<file path="src/rtl/ir_tx_periph.sv">
// Memory-mapped IR transmitter: a byte written to TX_ADDR is sent as a pulse-distance frame on a modulated carrier.
// Status register at STAT_ADDR returns the busy flag; all other reads pass ReadData through.
module ir_tx_periph #(
  parameter logic [4:0] TX_ADDR      = 5'd30,
  parameter logic [4:0] STAT_ADDR    = 5'd31,
  parameter int         UNIT_CYCLES  = 8,
  parameter int         CARRIER_HALF = 2
) (
  input  logic        clk,
  input  logic        reset,
  input  logic        MemWrite,
  input  logic [4:0]  dir,
  input  logic [31:0] WD,
  input  logic [31:0] ReadData,
  output logic [31:0] ReadDataOut,
  output logic        ir_out,
  output logic        busy
);

  typedef enum logic [2:0] {
    IDLE, START_MARK, START_SPACE, BIT_MARK, BIT_SPACE, STOP_MARK
  } state_t;

  localparam int CW  = $clog2(8 * UNIT_CYCLES);
  localparam int CCW = (CARRIER_HALF > 1) ? $clog2(CARRIER_HALF) : 1;

  // Terminal counts for 8, 4, 3 and 1 time units
  localparam logic [CW-1:0]  LAST8   = CW'(8 * UNIT_CYCLES - 1);
  localparam logic [CW-1:0]  LAST4   = CW'(4 * UNIT_CYCLES - 1);
  localparam logic [CW-1:0]  LAST3   = CW'(3 * UNIT_CYCLES - 1);
  localparam logic [CW-1:0]  LAST1   = CW'(UNIT_CYCLES - 1);
  localparam logic [CCW-1:0] CARLAST = CCW'(CARRIER_HALF - 1);

  state_t         state, state_n;
  logic [CW-1:0]  cnt, cnt_n, last_cnt;
  logic [CCW-1:0] car, car_n;
  logic           phase, phase_n;
  logic [7:0]     shreg, shreg_n;
  logic [2:0]     bit_idx, bit_n;
  logic           mark_n, done;

  logic unused_wd;
  assign unused_wd = ^WD[31:8];

  assign ReadDataOut = (dir == STAT_ADDR) ? {31'b0, busy} : ReadData;

  always_ff @(posedge clk or posedge reset) begin
    if (reset) begin
      state   <= IDLE;
      cnt     <= '0;
      car     <= '0;
      phase   <= 1'b0;
      shreg   <= 8'h00;
      bit_idx <= 3'd0;
      ir_out  <= 1'b0;
      busy    <= 1'b0;
    end else begin
      state   <= state_n;
      cnt     <= cnt_n;
      car     <= car_n;
      phase   <= phase_n;
      shreg   <= shreg_n;
      bit_idx <= bit_n;
      ir_out  <= mark_n & phase_n;
      busy    <= (state_n != IDLE);
    end
  end

  always_comb begin
    state_n  = state;
    cnt_n    = cnt;
    car_n    = car;
    phase_n  = phase;
    shreg_n  = shreg;
    bit_n    = bit_idx;
    last_cnt = LAST1;

    case (state)
      START_MARK:  last_cnt = LAST8;
      START_SPACE: last_cnt = LAST4;
      BIT_SPACE:   last_cnt = shreg[0] ? LAST3 : LAST1;
      default:     last_cnt = LAST1;
    endcase
    done = (cnt == last_cnt);

    case (state)
      IDLE: begin
        if (MemWrite && (dir == TX_ADDR)) begin
          state_n = START_MARK;
          shreg_n = WD[7:0];
          bit_n   = 3'd0;
        end
      end
      START_MARK:  if (done) state_n = START_SPACE;
      START_SPACE: if (done) state_n = BIT_MARK;
      BIT_MARK:    if (done) state_n = BIT_SPACE;
      BIT_SPACE: begin
        if (done) begin
          // The bit index saturates at 7 so a ninth bit can never be sent
          if (bit_idx == 3'd7) begin
            state_n = STOP_MARK;
          end else begin
            state_n = BIT_MARK;
            bit_n   = bit_idx + 3'd1;
            shreg_n = {1'b0, shreg[7:1]};
          end
        end
      end
      STOP_MARK:   if (done) state_n = IDLE;
      default:     state_n = IDLE;
    endcase

    // Every state change restarts the unit timer and the carrier high
    if (state_n != state) begin
      cnt_n   = '0;
      car_n   = '0;
      phase_n = 1'b1;
    end else if (state != IDLE) begin
      cnt_n = cnt + 1'b1;
      if (car == CARLAST) begin
        car_n   = '0;
        phase_n = ~phase;
      end else begin
        car_n = car + 1'b1;
      end
    end

    mark_n = (state_n == START_MARK) || (state_n == BIT_MARK) || (state_n == STOP_MARK);
  end

endmodule
</file>
<file path="config.mk">
export PLATFORM = ihp-sg13g2
export DESIGN_NAME = ir_tx_periph
export DESIGN_NICKNAME = d
export VERILOG_FILES = /design/src/rtl/ir_tx_periph.sv
export SDC_FILE = /design/constraint.sdc
export NUM_CORES = 1
export LEC_CHECK = 0
export BUFFER_PORTS_ARGS = -buffer_cell sg13g2_buf_2
export CAP_MARGIN = 25
export CORE_ASPECT_RATIO = 1.5
export CORE_MARGIN = 30
export CORE_UTILIZATION = 50
export DETAILED_ROUTE_END_ITERATION = 10
export PLACE_DENSITY = 0.85
export SETUP_SLACK_MARGIN = 0.2
export SYNTH_ARGS = -nofsm -noshare
export SYNTH_HDL_FRONTEND = slang
export SYNTH_SLANG_ARGS = --single-unit
</file>
<file path="constraint.sdc">
create_clock -name clk -period 2.7 [get_ports clk]
set_clock_uncertainty 0.05 [all_clocks]
set_input_delay 0.27 -clock clk [delete_from_list [all_inputs] [get_ports clk]]
set_output_delay 0.27 -clock clk [all_outputs]
set_load 0.02 [all_outputs]
</file>
# Yosys cells after proc, flatten, opt, wreduce, memory -nomap -nowiden
# Cells that the tools add are included.
# op_classes
reduce_logical,9
n_mux,27
n_bitwise,2
eq_ne,16
add_sub_neg,3
# op_table
op,n
two-way mux 32 bit,1
two-way mux 3 bit,10
two-way mux 8 bit,3
one-hot mux 3 bit (6 select lines),1
one-hot mux 6 bit (3 select lines),1
one-hot mux 8 bit (2 select lines),1
"equality test 3 bit, second input constant",4
two-way mux 6 bit,2
"equality test 5 bit, second input constant",2
"equality test 3 x 2 -> 1 bit, second input constant",3
"adder 6 x 1 -> 6 bit, second input constant",1
"equality test 3 x 1 -> 1 bit, second input constant",2
equality test 6 bit,1
two-way mux 1 bit,6
"inequality test 2 bit, second input constant",3
one-hot mux 3 bit (2 select lines),1
nonzero test 3 bit,2
two-way mux 5 bit,1
AND reduction 4 bit,1
nonzero test 2 bit,2
"adder 3 x 1 -> 3 bit, second input constant",1
zero test 3 bit,1
inequality test 3 bit,1
logical OR 1 bit,2
other kinds (4),4
# totals
regBits,24
inputBits,72
out_inout_bits,34

# Logic depth before layout (Yosys ltp)
# logic_depth
ltp_word,9
depth_mapped,8
mapped_depth_nobuf,5

# Worst setup path before layout
# OpenSTA, ideal clock, no wires.
# synth_timing
kind,reg-to-reg
from,reg state[1]
to,reg shreg[0]
t_required_ns,2.528
slack_ns,1.362
path_stages_with_launch,8
setup_time_ns,0.122
t_arrival_ns,1.167
cell_sequence,dfrbpq_1 > buf_8 > xor2_1 > a22oi_1 > xor2_1 > a21o_1 > buf_8 > mux2_1
# synth_via
elab_chain_cells,5
# synth_rtl
element,line_no,source
"start, declared",34,"state_t state, state_n;"
"start signal, assigned",58,state <= state_n;
equality test 3 bit (tied with other cells),"78, 86",
one-hot mux 6 bit (3 select lines),78,case (state)
equality test 6 bit,84,done = (cnt == last_cnt);
inequality test 2 bit (no source line),n/a,
AND reduction 4 bit (no source line),n/a,
"end signal, assigned",62,shreg <= shreg_n;
"end, declared",38,"logic [7:0] shreg, shreg_n;"
# Several ways; a longest one is shown, not always the timed one.
# A chain may end at the register's enable or synchronous reset.

# Final worst setup path
# layout_timing
from,reg state[0]
to,reg shreg[1]
# Same word-level chain as after synthesis.

==> flow_summary_export.csv <==
group,metric,value,unit
drt,drt_iter0_drc,109,
drt,wl_per_cell,28.5,um
timing,tns,0,ns
logic_synthesis,synth_nets,272,
clocking,clock_path_buffers,2,
power,p_per_area,181,mW/mm^2
critical_path,critPathMaxFanout,8,
die,num_rows,25,
drt,drcViolationCount,0,
clocking,htree_levels,2,
logic_synthesis,syn-cell-area,0.00301,mm^2
final_layout,nNetsFinal,362,
die,die_w,123,um
logic_synthesis,syn_inst,200,
clocking,cts_buffers,5,
timing,max-slew-margin-rel,0.838,
status,status,"finished clean",
clocking,root_buffer,"buf_4",
timing,tightest_slew,0.406,ns
logic_synthesis,yosysSeqAreaShare,0.391,
placed_design,place_inst,283,
die,start_util,0.506,
timing,rsz0062_at_grt,"no",
timing,setup_viol,0,
job,maxCapViolations,0,
drt,ant_nets,0,
timing,drv_slew,0,
timing,final_hold_viol_count,0,
clocking,ctsHoldBuffers,0,
final_layout,layout.cells.most_common,"buf_2",
drt,dr_total_vias,1714,
placed_design,gp_congestion,0.492,
logic_synthesis,ys_warn_count,1,
timing,finalCriticalPeriod,1.78,ns
critical_path,crit_path_end_kind,"register",
critical_path,start_kind,"register",
critical_path,worstPathRequired,2.72,ns
die,coreArea,0.00594,mm^2
die,dieArea,0.0191,mm^2
grt,grt_use_total,0.0587,
grt,grt_pass1_wl,12000,um
timing,min_period_over_period,0.659,
logic_synthesis,syn_area_per_cell,15.0,um^2
clocking,clk_pin_slew_worst_paths,0.04,ns
final_layout,fin_util,0.638,
drt,first_pass_iters,4,
die,nWellTaps,0,
placed_design,numPortBuffers,81,
grt,antenna_found_initial,0,
power,vdd_drop_max,0.838,mV
clocking,clk_latency,0.19,ns
final_layout,drive_above_1_share,0.306,
die,ioPinCount,106,
final_layout,layout.cells.non_filler,288,
clocking,cts_tree,"built",
final_layout,diodes,0,
drt,via_per_inst,5.95,
die,die_h,155,um
critical_path,path_class,"reg2reg",
clocking,cts_sinks,24,
timing,drv_fanout,0,
min_path,hold_path_class,"in2reg",
logic_synthesis,synth.distinct_cells,30,
logic_synthesis,synth_seq_cells,24,
power,cellLeakagePower,0.158,uW
grt,grt_max_degree,9,
timing,max_clock_freq,562,MHz
final_layout,layout_common_cells,"buf_2 (81), and2_1 (32), dfrbpq_1 (24), nor2_1 (18), mux2_1 (16)",
grt,grt_pass1_vias,1583,
grt,grt.overflow.total,0,
final_layout,syn_to_final_growth,26.2,%
clocking,postCtsSetupRepairBufs,0,
clocking,cts-resized-gates,0,
drt,wl,8220,um
placed_design,dp_hpwl,7000,um
critical_path,arrival,1.80,ns
==> registers in the layout (all words and copies together), names as in the netlist <==
| register | cells |
|---|---|
| shreg | 8 |
| cnt | 6 |
| ir_out | 1 |
| state | 3 |
| car | 1 |
| busy | 1 |
| bit_idx | 3 |
| phase | 1 |
==> worst max-delay path, cell delays in order (launching register included) <==
cell	delay, ns
dfrbpq_1	0.27
xor2_1	0.16
a22oi_1	0.18
xor2_1	0.36
a21o_1	0.29
buf_1	0.17
mux2_1	0.19
==> synth_stat cells <==
| library cell | number | area, um^2 |
|---|---|---|
| nand2b_1 | 3 | 27.2 |
| buf_8 | 2 | 47.2 |
| xnor2_1 | 5 | 72.6 |
| a221oi_1 | 2 | 29.0 |
| nand3b_1 | 2 | 25.4 |
| nor2_1 | 18 | 131 |
| and4_1 | 3 | 43.5 |
| a21o_1 | 10 | 127 |
| buf_2 | 1 | 9.07 |
| or4_1 | 1 | 14.5 |
| a21oi_1 | 3 | 27.2 |
| a22oi_1 | 5 | 54.2 |
| mux2_1 | 16 | 290 |
| inv_1 | 11 | 59.9 |
| or2_1 | 1 | 9.07 |
| nor2b_1 | 6 | 54.4 |
| nand2_2 | 1 | 10.9 |
| nand3_1 | 12 | 109 |
| nand4_1 | 5 | 54.4 |
| nand2_1 | 8 | 58.1 |
| and3_1 | 1 | 12.7 |
| dfrbpq_1 | 24 | 1180 |
| buf_1 | 8 | 58.1 |
| and2_1 | 32 | 290 |
| nor4_1 | 1 | 10.9 |
| o21ai_1 | 11 | 99.8 |
| or3_1 | 1 | 12.7 |
| nor3_1 | 2 | 18.1 |
| xor2_1 | 4 | 58.1 |
| nor3_2 | 1 | 16.3 |
==> final timing paths <==
path	start	endpoint	slack, ns	cells past startpoint
setup / recovery	state[0]	shreg[1]	0.92	6
hold reg to reg	shreg[7]	shreg[7]	0.25	2
max in group asynchronous	reset	shreg[3]	1.77	4
hold / removal	WD[7]	shreg[7]	0.20	3
min in group asynchronous	reset	cnt[2]	0.30	2
setup reg to reg	state[0]	shreg[1]	0.92	6
==> logic make-up after synthesis <==
logic type | Yosys count | share of synthesized area
compound gates | 31 | 0.112
xor+xnor | 9 | 0.0435
buf+inv | 22 | 0.0579
flops | 24 | 0.391
mux | 16 | 0.0966
simple gates | 98 | 0.299
==> power by group <==
group | switching [uW] | internal, uW | total [uW]
Sequential | 0 | 463 | 463
Clock | 71.9 | 68.3 | 140
Combinational | 41.9 | 42.4 | 84.3
==> area by class of cell <==
| type | instances | area (um^2) |
|---|---|---|
| multi-input combinational | 154 | 1660 |
| inverter | 11 | 59.9 |
| sequential | 24 | 1180 |
| fill | 314 | 2150 |
| timing repair buffer | 94 | 829 |
| clock buffer | 5 | 72.6 |
==> per-layer routing <==
metal	wire length, um	GRT usage	part of all wire	vias to the layer above
Metal5	27	0	0.0033	-
Metal4	254	0	0.031	2
Metal3	2350	0.0573	0.29	39
Metal2	5580	0.196	0.68	795
Metal1	-	-	-	878
==> stage by stage <==
stage / total power (uW) / worst slack [ns] / cell area (um^2) / hold slack, ns
after floorplan: 504 / 1.36 / 3010 / 0.221
after global placement: 551 / 0.982 / 3720 / 0.235
after detailed placement: 553 / 0.952 / 3720 / 0.242
after CTS: 693 / 0.916 / 3790 / 0.194
after global routing: 706 / 0.794 / 3790 / 0.195
final: 687 / 0.921 / 3790 / 0.200
No activity file was read; power rests on OpenSTA's default activity.
